--- src/rtl/reg_bank16x32_pkg.sv ---
// Shared definitions for the 16x32 register bank: sizes, FSM encoding and the
// entry-slice macro that keeps bus ordering aligned with the 16:1 selectors.

// Top bit of entry k inside the flattened 512-bit bank bus (entry 0 in the MSBs).
`define RB_ENTRY_HI(k) (511 - 32 * (k))

package reg_bank16x32_pkg;

  localparam int N_ENTRIES = 16;
  localparam int WIDTH     = 32;
  localparam int ADDR_W    = 5;

  // Width of the clear-sweep counter: one count per entry.
  localparam int CTR_W     = 4;

  // Bank controller state.
  typedef enum logic {
    ST_IDLE  = 1'b0,
    ST_CLEAR = 1'b1
  } state_t;

  // Address is in range when it names one of the 16 entries.
  function automatic logic addr_in_range(input logic [ADDR_W-1:0] addr);
    return (addr < ADDR_W'(N_ENTRIES));
  endfunction

endpackage

--- src/rtl/reg_entry32.sv ---
// One bank entry: a 32-bit data register plus its written flag.
// clr wins over wr_en; the controller never raises both in the same cycle.

module reg_entry32
  import reg_bank16x32_pkg::*;
(
  input  logic             clk,
  input  logic             rst,
  input  logic             wr_en,
  input  logic             clr,
  input  logic [WIDTH-1:0] wr_data,
  output logic [WIDTH-1:0] data,
  output logic             valid
);

  // Entry storage: cleared by reset or a sweep, loaded by an accepted write.
  always_ff @(posedge clk or posedge rst) begin
    if (rst) begin
      data  <= '0;
      valid <= 1'b0;
    end else if (clr) begin
      data  <= '0;
      valid <= 1'b0;
    end else if (wr_en) begin
      data  <= wr_data;
      valid <= 1'b1;
    end
  end

endmodule

--- src/rtl/reg_bank16x32.sv ---
// 16-entry x 32-bit register bank with a valid/ready write port, a flattened
// 512-bit read bus, a per-entry valid vector and a one-entry-per-cycle clear.
//
// Write handshake: a write is taken on a rising clk edge where wr_valid and
// wr_ready are both 1; the requester keeps wr_addr/wr_data stable until then.
// wr_ready is low during reset, during the clear sweep, and in any cycle where
// clr_req is raised, so a write never races the start of a sweep.

module reg_bank16x32
  import reg_bank16x32_pkg::*;
(
  input  logic                         clk,
  input  logic                         rst,
  input  logic                         wr_valid,
  output logic                         wr_ready,
  input  logic [ADDR_W-1:0]            wr_addr,
  input  logic [WIDTH-1:0]             wr_data,
  input  logic                         clr_req,
  output logic                         busy,
  output logic                         wr_err,
  output logic [N_ENTRIES*WIDTH-1:0]   bank_out,
  output logic [N_ENTRIES-1:0]         valid_out
);

  state_t             state;
  logic [CTR_W-1:0]   clr_ctr;
  logic               wr_fire;
  logic               addr_ok;
  logic [N_ENTRIES-1:0] entry_wr_en;
  logic [N_ENTRIES-1:0] entry_clr;
  logic [WIDTH-1:0]     entry_data  [N_ENTRIES];
  logic [N_ENTRIES-1:0] entry_valid;

  // Ready only while idle and not being asked to start a sweep this cycle.
  always_comb begin
    wr_ready = !rst && (state == ST_IDLE) && !clr_req;
    wr_fire  = wr_valid && wr_ready;
    addr_ok  = addr_in_range(wr_addr);
  end

  // Bank controller: IDLE waits for clr_req; CLEAR walks clr_ctr 0..15 once.
  always_ff @(posedge clk or posedge rst) begin
    if (rst) begin
      state   <= ST_IDLE;
      clr_ctr <= '0;
      busy    <= 1'b0;
    end else begin
      case (state)
        ST_IDLE: begin
          if (clr_req) begin
            state   <= ST_CLEAR;
            clr_ctr <= '0;
            busy    <= 1'b1;
          end
        end
        ST_CLEAR: begin
          clr_ctr <= clr_ctr + CTR_W'(1);
          if (clr_ctr == CTR_W'(N_ENTRIES - 1)) begin
            state <= ST_IDLE;
            busy  <= 1'b0;
          end
        end
        default: begin
          state <= ST_IDLE;
          busy  <= 1'b0;
        end
      endcase
    end
  end

  // Out-of-range writes complete the handshake but only raise a one-cycle error.
  always_ff @(posedge clk or posedge rst) begin
    if (rst) begin
      wr_err <= 1'b0;
    end else begin
      wr_err <= wr_fire && !addr_ok;
    end
  end

  // Per-entry write enables and sweep clears, plus the entry registers.
  for (genvar k = 0; k < N_ENTRIES; k++) begin : g_entry
    assign entry_wr_en[k] = wr_fire && addr_ok && (wr_addr[CTR_W-1:0] == CTR_W'(k));
    assign entry_clr[k]   = (state == ST_CLEAR) && (clr_ctr == CTR_W'(k));

    reg_entry32 u_entry (
      .clk     (clk),
      .rst     (rst),
      .wr_en   (entry_wr_en[k]),
      .clr     (entry_clr[k]),
      .wr_data (wr_data),
      .data    (entry_data[k]),
      .valid   (entry_valid[k])
    );

    // Entry 0 sits in the MSBs of both buses to match the selector ordering.
    assign bank_out[`RB_ENTRY_HI(k) -: WIDTH] = entry_data[k];
    assign valid_out[N_ENTRIES-1-k]           = entry_valid[k];
  end

endmodule

--- config.mk ---
export PLATFORM = ihp-sg13g2
export DESIGN_NAME = reg_bank16x32
export DESIGN_NICKNAME = d
export VERILOG_FILES = /design/src/rtl/reg_bank16x32_pkg.sv /design/src/rtl/reg_entry32.sv /design/src/rtl/reg_bank16x32.sv
export SDC_FILE = /design/constraint.sdc
export NUM_CORES = 1
export LEC_CHECK = 0
export ABC_AREA = 1
export BUFFER_PORTS_ARGS = -buffer_cell sg13g2_buf_2
export CORE_ASPECT_RATIO = 0.7
export CORE_MARGIN = 20
export CORE_UTILIZATION = 59
export DETAILED_ROUTE_END_ITERATION = 7
export HOLD_SLACK_MARGIN = 0.03
export PLACE_DENSITY = 0.93
export SLEW_MARGIN = 20
export SYNTH_ARGS = -nofsm -noshare
export SYNTH_HDL_FRONTEND = slang
export SYNTH_HIERARCHICAL = 1
export SYNTH_SLANG_ARGS = --single-unit
export TNS_END_PERCENT = 100
--- constraint.sdc ---
create_clock -name clk -period 2.6 [get_ports clk]
set_clock_uncertainty 0.2 [all_clocks]
set_input_delay 0.26 -clock clk [delete_from_list [all_inputs] [get_ports clk]]
set_output_delay 0.26 -clock clk [all_outputs]
set_load 0.005 [all_outputs]
Word-level counts from Yosys, hierarchy flattened
Index checks and enable logic that the tools add are counted.
{"block": "op_classes", "magnitude_cmp": 1, "reduce_logical": 59, "add_sub_neg": 1, "eq_ne": 32, "bitwise": 1, "mux": 72}
{"cell": "32-bit two-way mux", "n": 32}
{"cell": "4-bit equality test, second input constant", "n": 16}
{"cell": "1-bit logical AND", "n": 37}
{"cell": "1-bit two-way mux", "n": 36}
{"cell": "4-bit by 3-bit equality test with 1-bit output, second input constant", "n": 8}
{"cell": "2-bit nonzero test", "n": 16}
{"cell": "4-bit by 2-bit equality test with 1-bit output, second input constant", "n": 4}
{"cell": "4-bit by 1-bit equality test with 1-bit output, second input constant", "n": 2}
{"cell": "4-bit logical NOT", "n": 2}
{"cell": "4-bit case mux with 2 select lines", "n": 1}
{"cell": "5-bit less-than comparator, second input constant", "n": 1}
{"cell": "4-bit by 1-bit adder with 4-bit output, second input constant", "n": 1}
{"cell": "4-bit two-way mux", "n": 1}
{"cell": "1-bit case mux with 2 select lines", "n": 2}
{"cell": "1-bit logical NOT", "n": 3}
{"cell": "2-bit by 1-bit inequality test with 1-bit output, second input constant", "n": 1}
{"cell": "2-bit inequality test, second input constant", "n": 1}
{"cell": "2-bit AND reduction", "n": 1}
{"cell": "1-bit inverter", "n": 1}
{"block": "totals", "ff_bits": 535, "word_cells": 202}

Longest topological paths before layout
Gate-level depths: netlist of the first run.
{"block": "logic_depth", "depth_word": 8, "mapped_depth": 10, "mapped_depth_nobuf": 6}

Modules after synthesis
Netlist of the first run, hierarchy kept.
{"module": "reg_entry32", "seq_area_each_um2": 1616.6, "area_per_inst_um2": 2767.0, "instances": 16, "cells_per_inst": 144}
{"module": "reg_bank16x32", "seq_area_each_um2": 342.9, "area_per_inst_um2": 1135.8, "instances": 1, "cells_per_inst": 82}

Worst setup path before layout of the first run
No wires, ideal clock.
{"block": "synth_path", "path_type": "in2reg", "start": "in rst", "end": "reg g_entry[13].u_entry.data[0]", "arrival_ns": 1.253, "slack_ns": 1.028, "n_path_buf": 4, "cell_stages": 9, "required_time_ns": 2.281, "cell_sequence": "inv_1 -> nand4_1 -> buf_4 -> buf_16 -> nor4_2 -> buf_8 -> buf_1 -> nand3_1 -> nand2_2"}
{"block": "synth_via", "elab_chain_len": 7}
{"item": "start, declared", "line": "reg_bank16x32.sv:13", "source": "input logic rst,"}
{"item": "1-bit logical NOT (no source line)"}
{"item": "1-bit logical AND (2 in a row)", "line": "reg_bank16x32.sv:36", "source": "wr_ready = !rst && (state == ST_IDLE) && !clr_req;"}
{"item": "1-bit logical AND", "line": "reg_bank16x32.sv:37", "source": "wr_fire = wr_valid && wr_ready;"}
{"item": "1-bit logical AND (2 in a row)", "line": "reg_bank16x32.sv:82", "source": "assign entry_wr_en[k] = wr_fire && addr_ok && (wr_addr[CTR_W-1:0] == CTR_W'(k));"}
{"item": "via entry_wr_en[13]", "line": "reg_bank16x32.sv:29", "source": "logic [N_ENTRIES-1:0] entry_wr_en;"}
{"item": "2-bit nonzero test (no source line)"}
{"item": "end signal, assigned", "line": "reg_entry32.sv:25", "source": "data <= wr_data;"}
{"item": "end, declared", "line": "reg_entry32.sv:12", "source": "output logic [WIDTH-1:0] data,"}
The timed path passes the listed nets, and every way through them passes these cells.
A chain may end at the register's enable or synchronous reset.

Worst setup path after layout of the first run
{"block": "layout_path", "start": "in clr_req", "end": "reg g_entry[1].u_entry.data[29]"}
{"block": "layout_via", "elab_chain_len": 6}
{"item": "start, declared", "line": "reg_bank16x32.sv:18", "source": "input logic clr_req,"}
{"item": "1-bit logical NOT", "line": "reg_bank16x32.sv:36"}
{"item": "1-bit logical AND", "line": "reg_bank16x32.sv:36"}
{"item": "1-bit logical AND", "line": "reg_bank16x32.sv:37"}
{"item": "1-bit logical AND (2 in a row)", "line": "reg_bank16x32.sv:82"}
{"item": "via entry_wr_en[1]", "line": "reg_bank16x32.sv:29"}
{"item": "2-bit nonzero test (no source line)"}
{"item": "end signal, assigned", "line": "reg_entry32.sv:25"}
{"item": "end, declared", "line": "reg_entry32.sv:12"}
The timed path passes the listed nets, and every way through them passes these cells.

==> results of run 1 <==
[worst paths after layout]
check                                             from                           end  slack (ns)  depth (start not counted)
hold / removal             g_entry[5].u_entry/data[11]   g_entry[5].u_entry/data[11]        0.08                          2
setup / recovery                               clr_req   g_entry[1].u_entry/data[29]        0.17                         10
max in group asynchronous                          rst  g_entry[12].u_entry/data[28]        0.96                          6
min in group asynchronous                          rst     g_entry[14].u_entry/valid        0.19                          2
hold reg to reg            g_entry[5].u_entry/data[11]   g_entry[5].u_entry/data[11]        0.08                          2
setup reg to reg                                 state   g_entry[1].u_entry/data[29]        0.36                          8
[layout make-up]
cell class                 instances  area (sq um)
fill                            2881         19300
inverter                          44           269
clock inverter                     1          5.44
clock buffer                      97          4400
multi-input combinational       1643         16600
timing repair buffer             965          8360
sequential                       535         26200
[critical path: stages]
cell and delay (ns):
dlygate4sd3_1 0.40, buf_2 0.10, nor2_2 0.09, nand4_1 0.24, buf_1 0.20, nor4_2 0.45
nor2_2 0.29, buf_1 0.26, nand2_2 0.08, nand2_2 0.05
[cells by family after synthesis]
family,after synthesis
AOI/OAI and AO/OA,5
buffers and inverters,208
DFF,535
and+or+nand+nor,1638
[flip-flops by register name, indices dropped and copies added, names as in the netlist]
name,cells
busy,1
state,1
wr_err,1
g_entry.u_entry/valid,16
clr_ctr,4
g_entry.u_entry/data,512
[per-layer routing]
layer	wire [um]	GRT usage [%]	vias up	share of wire [%]
Metal1	-	-	9934	-
Metal3	56200	25.0	1317	42
Metal5	174	0.0269	-	0.13
Metal4	9770	1.18	22	7.4
Metal2	66100	41.3	10700	50
[placed cells by master, fill, tap and decap left out]
master	instances
nor3_1	5
nor2b_1	1
a21oi_1	3
buf_2	581
o21ai_1	2
nand2b_1	1
buf_1	350
inv_2	16
nand2_1	74
dfrbpq_1	535
nand4_1	1
nor4_1	6
and3_1	1
inv_1	29
nand2_2	960
buf_4	1
dlygate4sd3_1	33
nor2_1	45
nor4_2	10
buf_16	97
nand3_1	517
nor2_2	17
[report_power, final]
part | switching, uW | internal (uW)
Clock | 2640 | 5410
Combinational | 1610 | 500
Sequential | 160 | 11500
Total | 4410 | 17400
[metrics by stage]
step	cells	util [%]	total power (uW)	setup WS, ns	hold WS (ns)
after CTS	3285	74.4	21700	0.283	0.0860
final	3285	74.4	21800	0.174	0.0849
after global routing	3285	74.4	22200	0.114	0.0944
after floorplan	2386	-	13200	1.03	0.0734
after global placement	3154	67.8	13700	0.401	0.0750
after detailed placement	3154	67.8	13800	0.341	0.0783
==> impl_results.md, run 1 <==
* GP Congestion at 0.582
* Simple-Gate Fraction of Synth Area at 36.5%
* Drt first pass iters at 5
* Avg Inst Size Synth at 19.0 sq um
* XOR/XNOR share of the synthesized area at 0%
* Fin Setup TNS at 0 ns
* Grt total ovfl at 0
* Cell Area, Placed at 0.0509 sq mm
* Post-CTS Resized at 0
* WL final at 132000 um
* Antenna Violating Nets Remaining at 0
* Relative slew slack at 77.9%
* Drt wl/cell at 40.2 um
* DP HPWL at 102000 um
* Arr. time, crit path at 2.43 ns
* Design area at 0.0559 sq mm
* Sequential-to-total area share from yosys stat at 57.7%
* Post-route minimum period at 2.43 ns
* Count of cell types in the netlist at 22
* Unrepaired setup endpoints after global routing: false
* Ys Warns at 19
* Max-fanout violation count at 1
* Core area at 0.0751 sq mm
* Post-synthesis mux area share at 0%
* Leakage at 1.73 uW
* Post-synth top area share at 57.7%
* Vias in the first global route at 21300
* Failing checks: fanout limit
* Endpoints failing hold at 0
* Status: finished with violations
* Top cells by area, synth: dfrbpq_1, nand2_2, nand3_1
* Starting Density at 60.4%
* Hold buffers post-CTS at 33
* Die W at 372 um
* CTS tree: done
* Mapped Nets at 2427
* CTS Buf Count at 84
* CP Class: in -> reg
* Maximum VDD drop at 6.86 mV
* Setup Fix Bufs, Post-CTS at 0
* Worst-margin pin slew at 0.555 ns
* Max Freq at 412 MHz
* CTS max path bufs at 3
* Root Buffer Master: buf_16
* Post-DR vias/cell at 6.70
* Htree depth at 4
* Critical Path Source Type: input port
* CTS sink count at 535
* GRT Overall Usage at 16.4%
* DR iter-0 viols at 1895
* Reg clk slew, reported paths at 0.02 ns
* Area grow syn2layout at 23.0%
* WP data required at 2.60 ns
* Post-Syn Area at 0.0454 sq mm
* Rows at 60
* Cell taking the most area after synthesis: dfrbpq_1
* Final Setup Violations at 0
* Fin crit share at 93.3%
* Synth Flop Type: dfrbpq_1
* Share of cells above drive strength 1 at 51.2%
* Initial antenna violation count at 0
* Pwr dens at 391 mW/mm^2
* Post-layout nets at 3314
* DIE AREA at 0.101 sq mm
* Global-route wire length before repair at 187000 um
* # Taps at 0
* Max_cap viols at 0
* Largest family of logic cells by synthesized area: simple AND/OR/NAND/NOR gates
* Hold WC Path Type: reg -> reg
* I/O Buffers at 571
* Synth top cells by count: nand2_2, dfrbpq_1, nand3_1
* Max Slew Vio Count at 0
* Worst-Skew Late Latency at 0.32 ns
* Via count at 22000
* Die height at 272 um
* Compound-Gate Fraction of Synth Area at 0.0999%
* CP max FO at 8
* Worst Setup End Kind: flop
* Antenna cells at 0
* Flip-flop and latch count after synthesis at 535
* Ports at 572
* Most common cell in the synthesized netlist: nand2_2
* DRC viols at 0
* Pin count of the biggest net entering global routing at 17
* Syn Inst Count at 2386
No activity file was read; power rests on OpenSTA's default activity.
==> inputs of run 2 (changes only) <==
- BUFFER_PORTS_ARGS: -buffer_cell sg13g2_buf_2 -> unset
- CORE_UTILIZATION: 59 -> 60
- DONT_BUFFER_PORTS: unset -> 1
- PLACE_DENSITY: 0.93 -> 0.86
==> impl_results.md, run 2 (synthesis results as in run 1) <==
* Status: finished with violations
* Failing checks: fanout limit
* WL final at 132000 um (-0.52%)
* Drt first pass iters at 5 (unchanged)
* DR iter-0 viols at 1941 (+2.4%)
* # fillers at 3187 (+11%)
* Via count at 20000 (-9.0%)
* CTS sink count at 535 (unchanged)
* Switching power at 4390 uW (-0.44%)
* Comb pwr share at 9.0% (-0.7 points)
* Final Setup Violations at 0 (unchanged)
* Root Buffer Master: buf_16
* Fin cells at 2730 (-17%)
* CP max FO at 8 (unchanged)
* Worst r2r src: state
* Post-layout nets at 2758 (-17%)
* Pin count of the biggest net entering global routing at 17 (unchanged)
* R2r setup slk at 0.31 ns (-0.05 ns)
* Worst-Skew Late Latency at 0.32 ns (about the same)
* Pwr dens at 427 mW/mm^2 (+9.2%)
* Cell Chain, Critical Path: dlygate4sd3_1 -> nor2_2 -> nand4_1 -> buf_4 -> buf_2 -> buf_1 -> buf_1 -> nor4_2 -> dlygate4sd3_1 -> nand3_1 -> nand2_2
* Share of cells above drive strength 1 at 40.9% (-10 points)
* Largest register FFs at 512 (unchanged)
* GP Congestion at 0.567 (-2.5%)
* Maximum VDD drop at 11.4 mV (+67%)
* Max-fanout violation count at 1 (unchanged)
* Post-DR vias/cell at 7.33 (+9.5%)
* Drt wl/cell at 48.2 um (+20%)
* Worst r2r path cells at 10 (+2)
* Ports at 572 (unchanged)
* Die height at 270 um (-0.71%)
* GRT Overall Usage at 15.9% (-0.47 points)
* DIE AREA at 0.0996 sq mm (-1.5%)
* # Taps at 0 (unchanged)
* Tot Pwr at 21700 uW (-0.55%)
* CTS max path bufs at 3 (unchanged)
* Area grow syn2layout at 12.1%
* Critical Path Max Stage Delay at 0.54 ns (+0.09 ns)
* P_int at 17300 uW (-0.58%)
* Finished Core Util at 68.3% (-6.0 points)
* Most common cell after layout, fill and taps aside: nand2_2
* Hold WC Path Type: in -> async
* CP Class: in -> reg
* Worst-margin pin slew at 0.539 ns (-0.0156 ns)
* Starting Density at 61.0% (+0.53 points)
* Leakage at 1.89 uW (+9.5%)
* GR peak layer: Metal2
* Max Slew Vio Count at 0 (unchanged)
* Post-route minimum period at 2.38 ns (-0.0482 ns)
* Reg clk slew, reported paths at 0.03 ns (about the same)
* CTS tree: done
* CTS Buf Count at 84 (unchanged)
* I/O Buffers at 0 (-100%)
* DRC viols at 0 (unchanged)
* WP data required at 2.60 ns (about the same)
* Initial antenna violation count at 0 (unchanged)
* Die W at 369 um (-0.75%)
* Fin crit share at 91.5% (-1.9 points)
* Worst Setup End Kind: flop
* Grt Metal2 use at 39.4% (-2.0 points)
* Htree depth at 4 (unchanged)
* Biggest register: g_entry.u_entry/data
* Worst r2r dst: g_entry[0].u_entry/data[20]
* Metal4 Usage GRT at 1.16% (-0.021 points)
* DP HPWL at 87600 um (-14%)
* Grt total ovfl at 0 (unchanged)
* Pre-CTS setup slack at 0.160 ns (-0.181 ns)
* Top Family by Delay on Critical Path: buffers and inverters
* Max_cap viols at 0 (unchanged)
* Seq pwr share at 54.0% (+0.5 points)
* Core area at 0.0745 sq mm (-0.87%)
* Crit-path slowest cell: dlygate4sd3_1
* Largest registers: g_entry.u_entry/data x512, g_entry.u_entry/valid x16, clr_ctr x4
* Worst path bufs/invs at 6 (+2)
* Sw frac at 20.2% (+0.022 points)
* Clock share of power at 37.0% (about the same)
* Rows at 60 (unchanged)
* Fin Setup TNS at 0 ns (unchanged)
* Critical Path Source Type: input port
* Vias in the first global route at 18500 (-13%)
* Relative slew slack at 78.5% (+0.62 points)
* Endpoints failing hold at 0 (unchanged)
* Commonest non-fill, non-tap cells in the layout: nand2_2, dfrbpq_1, nand3_1
* Global-route wire length before repair at 175000 um (-6.0%)
* Unrepaired setup endpoints after global routing: false
* Placed cell count at 2522 (-20%)
* Max Freq at 421 MHz (+2.0%)
* Post-CTS Resized at 0 (unchanged)
* Arr. time, crit path at 2.38 ns (-0.05 ns)
* GR Util Metal3 at 24.7% (-0.24 points)
* Antenna Violating Nets Remaining at 0 (unchanged)
* Final WS setup at 0.222 ns (+0.0482 ns)
## run 2: cell types whose count changed in the layout (fill, tap and decap cells not counted)
cell and delta:
antennanp +1, buf_2 -566, buf_4 +1, dlygate4sd3_1 +9
## run 2: how the worst max path moves through the flow
stage / startpoint / to / depth (start not counted)
2_1_floorplan: rst / g_entry[13].u_entry/data[0] / 9
3_3_place_gp: rst / g_entry[7].u_entry/data[20] / 8
3_5_place_dp: clr_req / g_entry[4].u_entry/data[5] / 10
4_1_cts: clr_req / g_entry[0].u_entry/data[20] / 10
5_1_grt: clr_req / g_entry[0].u_entry/data[20] / 11
6_report: clr_req / g_entry[0].u_entry/data[20] / 11
## run 2: stage by stage
step	instance area, sq um	hold slack, ns
2_1_floorplan	45400	0.0734
3_3_place_gp	45300	0.0967
3_5_place_dp	45300	0.0998
4_1_cts	50400	0.0303
5_1_grt	50900	0.0419
6_report	50900	0.0651
## run 2: cell type report
type	instances	area, sq um	share of cell area (%)
Antenna cell	1	5.44	0.0107
Clock buffer	97	4400	8.65
Clock inverter	1	5.44	0.0107
Inverter	44	269	0.528
Multi-Input combinational cell	1643	16600	32.6
Sequential cell	535	26200	51.5
Timing Repair Buffer	409	3390	6.66
## run 2: timing repair
item	in CTS	in global routing
hold endpoints to repair	548	0
hold buffers	42	0
endpoints found under the setup margin	0	8
setup buffers	0	2
## run 2: power by group through the flow
| stage | logic (uW) | clock network (uW) | registers [uW] |
|---|---|---|---|
| floorplan | 1450 | 0 | 11700 |
| finish | 1950 | 8040 | 11700 |
| CTS | 1850 | 7990 | 11700 |
| global placement | 1530 | 0 | 11800 |
| global route | 2080 | 8280 | 11700 |
| detailed placement | 1600 | 0 | 11800 |
## run 2: worst register-to-register path: cells and delay by family, from the launching register on
kind                   cells  stage delay, ns
buffers and inverters      5            1.02
flip-flops                 1            0.23
AND/OR/NAND/NOR            5            0.74
## run 2: layer usage
metal / share of wire, % / wire [um]
Metal3: 42 / 55700
Metal4: 6.8 / 9000
Metal2: 51 / 66500
Metal5: 0.27 / 352
==> inputs of run 3 (changes only) <==
- REMOVE_ABC_BUFFERS: unset -> 1
==> impl_results.md, run 3 (synthesis results as in run 1) <==
* Status: finished with violations
* Failing checks: fanout limit
* Arr. time, crit path at 2.38 ns (about the same)
* CTS Buf Count at 84 (unchanged)
* DR iter-0 viols at 1984 (+2.2%)
* Vias in the first global route at 18200 (-1.7%)
* Max-fanout violation count at 1 (unchanged)
* Max_cap viols at 0 (unchanged)
* Setup Fix Bufs, Post-CTS at 0 (unchanged)
* Pin count of the biggest net entering global routing at 17 (unchanged)
* Via count at 20100 (+0.46%)
* I/O Buffers at 0 (unchanged)
* Unrepaired setup endpoints after global routing: false
* CP startpoint: clr_req
* DRC viols at 0 (unchanged)
* Initial antenna violation count at 4 (+4)
* Maximum VDD drop at 8.27 mV (-28%)
* Relative slew slack at 75.2% (-3.3 points)
* Endpoints failing hold at 0 (unchanged)
* Biggest register: g_entry.u_entry/data
* Global-route wire length before repair at 174000 um (-0.44%)
* DIE AREA at 0.0996 sq mm (unchanged)
* Antenna Violating Nets Remaining at 0 (unchanged)
* Starting Density at 61.0% (unchanged)
* Post-DR vias/cell at 7.37 (+0.46%)
* GP Congestion at 0.575 (+1.4%)
* Cell Chain, Critical Path: dlygate4sd3_1 -> nor2_2 -> nand4_1 -> buf_1 -> nor4_2 -> buf_1 -> buf_1 -> buf_1 -> nand3_1 -> nand2_2
* CTS tree: done
* CP max FO at 8 (unchanged)
* Tot Pwr at 21700 uW (about the same)
* Worst-margin pin slew at 0.622 ns (+0.0826 ns)
* Hold WC Path Type: in -> async
* Htree depth at 4 (unchanged)
* Area grow syn2layout at 12.0% (about the same)
* DP HPWL at 87800 um (+0.23%)
* Crit-path slowest cell: dlygate4sd3_1
* Routed Metal2 length at 64600 um (-2.8%)
* Critical Path Max Stage Delay at 0.42 ns (-0.12 ns)
* Largest registers: g_entry.u_entry/data x512, g_entry.u_entry/valid x16, clr_ctr x4
* Post-CTS Resized at 0 (unchanged)
* # Taps at 0 (unchanged)
* Post-route minimum period at 2.38 ns (+0.00298 ns)
* CTS sink count at 535 (unchanged)
* WP data required at 2.60 ns (about the same)
* Reg clk slew, reported paths at 0.02 ns (about the same)
* Drt wl/cell at 49.4 um (+2.6%)
* Crit path top cell by count: buf_1
* Drt first pass iters at 5 (unchanged)
* Commonest non-fill, non-tap cells in the layout: nand2_2, dfrbpq_1, nand3_1
* Finished Core Util at 68.3% (about the same)
* Root Buffer Master: buf_16
* Fin Hold WS at 0.0791 ns (+0.0139 ns)
* Critical Path Source Type: input port
* Worst-Skew Late Latency at 0.31 ns (about the same)
* Uppermost layer routed: Metal5
* Ports at 572 (unchanged)
* Worst r2r src: state
* CP Class: in -> reg
* Grt total ovfl at 0 (unchanged)
* Max Slew Vio Count at 0 (unchanged)
* Final Setup Violations at 0 (unchanged)
* Share of cells above drive strength 1 at 40.8% (-0.13 points)
* Die height at 270 um (unchanged)
* Die W at 369 um (unchanged)
* GRT Overall Usage at 15.9% (-0.022 points)
* Metal3 WL at 57900 um (+4.0%)
* Fin crit share at 91.6% (+0.11 points)
* Worst Setup End Kind: flop
* Post-layout nets at 2752 (-0.22%)
* Largest register FFs at 512 (unchanged)
* Max Freq at 420 MHz (-0.13%)
* WL final at 135000 um (+2.6%)
* Core area at 0.0745 sq mm (unchanged)
* # fillers at 3076 (-3.5%)
* DR WL Metal4 at 11400 um (+27%)
* Pwr dens at 427 mW/mm^2 (about the same)
* Rows at 60 (unchanged)
* Leakage at 1.91 uW (+1.1%)
* CTS max path bufs at 3 (unchanged)
* Most common cell after layout, fill and taps aside: nand2_2
run 3: worst paths after layout:
kind	end	slack [ns]	cells past startpoint
setup / recovery	g_entry[13].u_entry/data[12]	0.22	10
hold / removal	state	0.08	1
setup reg to reg	g_entry[13].u_entry/data[12]	0.35	9
hold reg to reg	g_entry[1].u_entry/data[5]	0.10	2
max in group asynchronous	g_entry[7].u_entry/data[29]	0.67	6
min in group clk	g_entry[1].u_entry/data[5]	0.10	2
run 3: cell type report:
class | instances | area [sq um] | area share, %
Antenna cell | 7 | 38.1 | 0.0749
Clock buffer | 97 | 4400 | 8.65
Clock inverter | 1 | 5.44 | 0.0107
Inverter | 44 | 269 | 0.528
Multi-Input combinational cell | 1643 | 16600 | 32.6
Sequential cell | 535 | 26200 | 51.5
Timing Repair Buffer | 403 | 3350 | 6.58
run 3: worst max-delay path, delay by kind of cell:
kind	cells	cell delay, ns
buf+inv	5	1.28
simple gates	5	0.83
run 3: through the flow:
stage	setup TNS, ns	setup slack [ns]	instance area, sq um	cells
final	0	0.219	50900	2730
after floorplan	-438.72	-1.41	43100	2222
after global placement	0	0.308	45200	2515
after global routing	0	0.190	50900	2728
after detailed placement	0	0.249	45200	2515
after CTS	0	0.342	50300	2654
run 3: repair_timing:
action / CTS / global route
hold endpoints to repair: 567 / 13
hold buffers: 41 / 3
endpoints found under the setup margin: 0 / 0
run 3: power breakdown:
part / switching (uW) / internal, uW
registers: 216 / 11500
clock network: 2640 / 5410
logic: 1550 / 400
total: 4400 / 17300
run 3: metal layers:
metal   up-vias  track usage (%)
Metal5        -           0.0474
Metal4       90             1.01
Metal3     1323             24.7
Metal2     9859             39.5
Metal1     8840                -
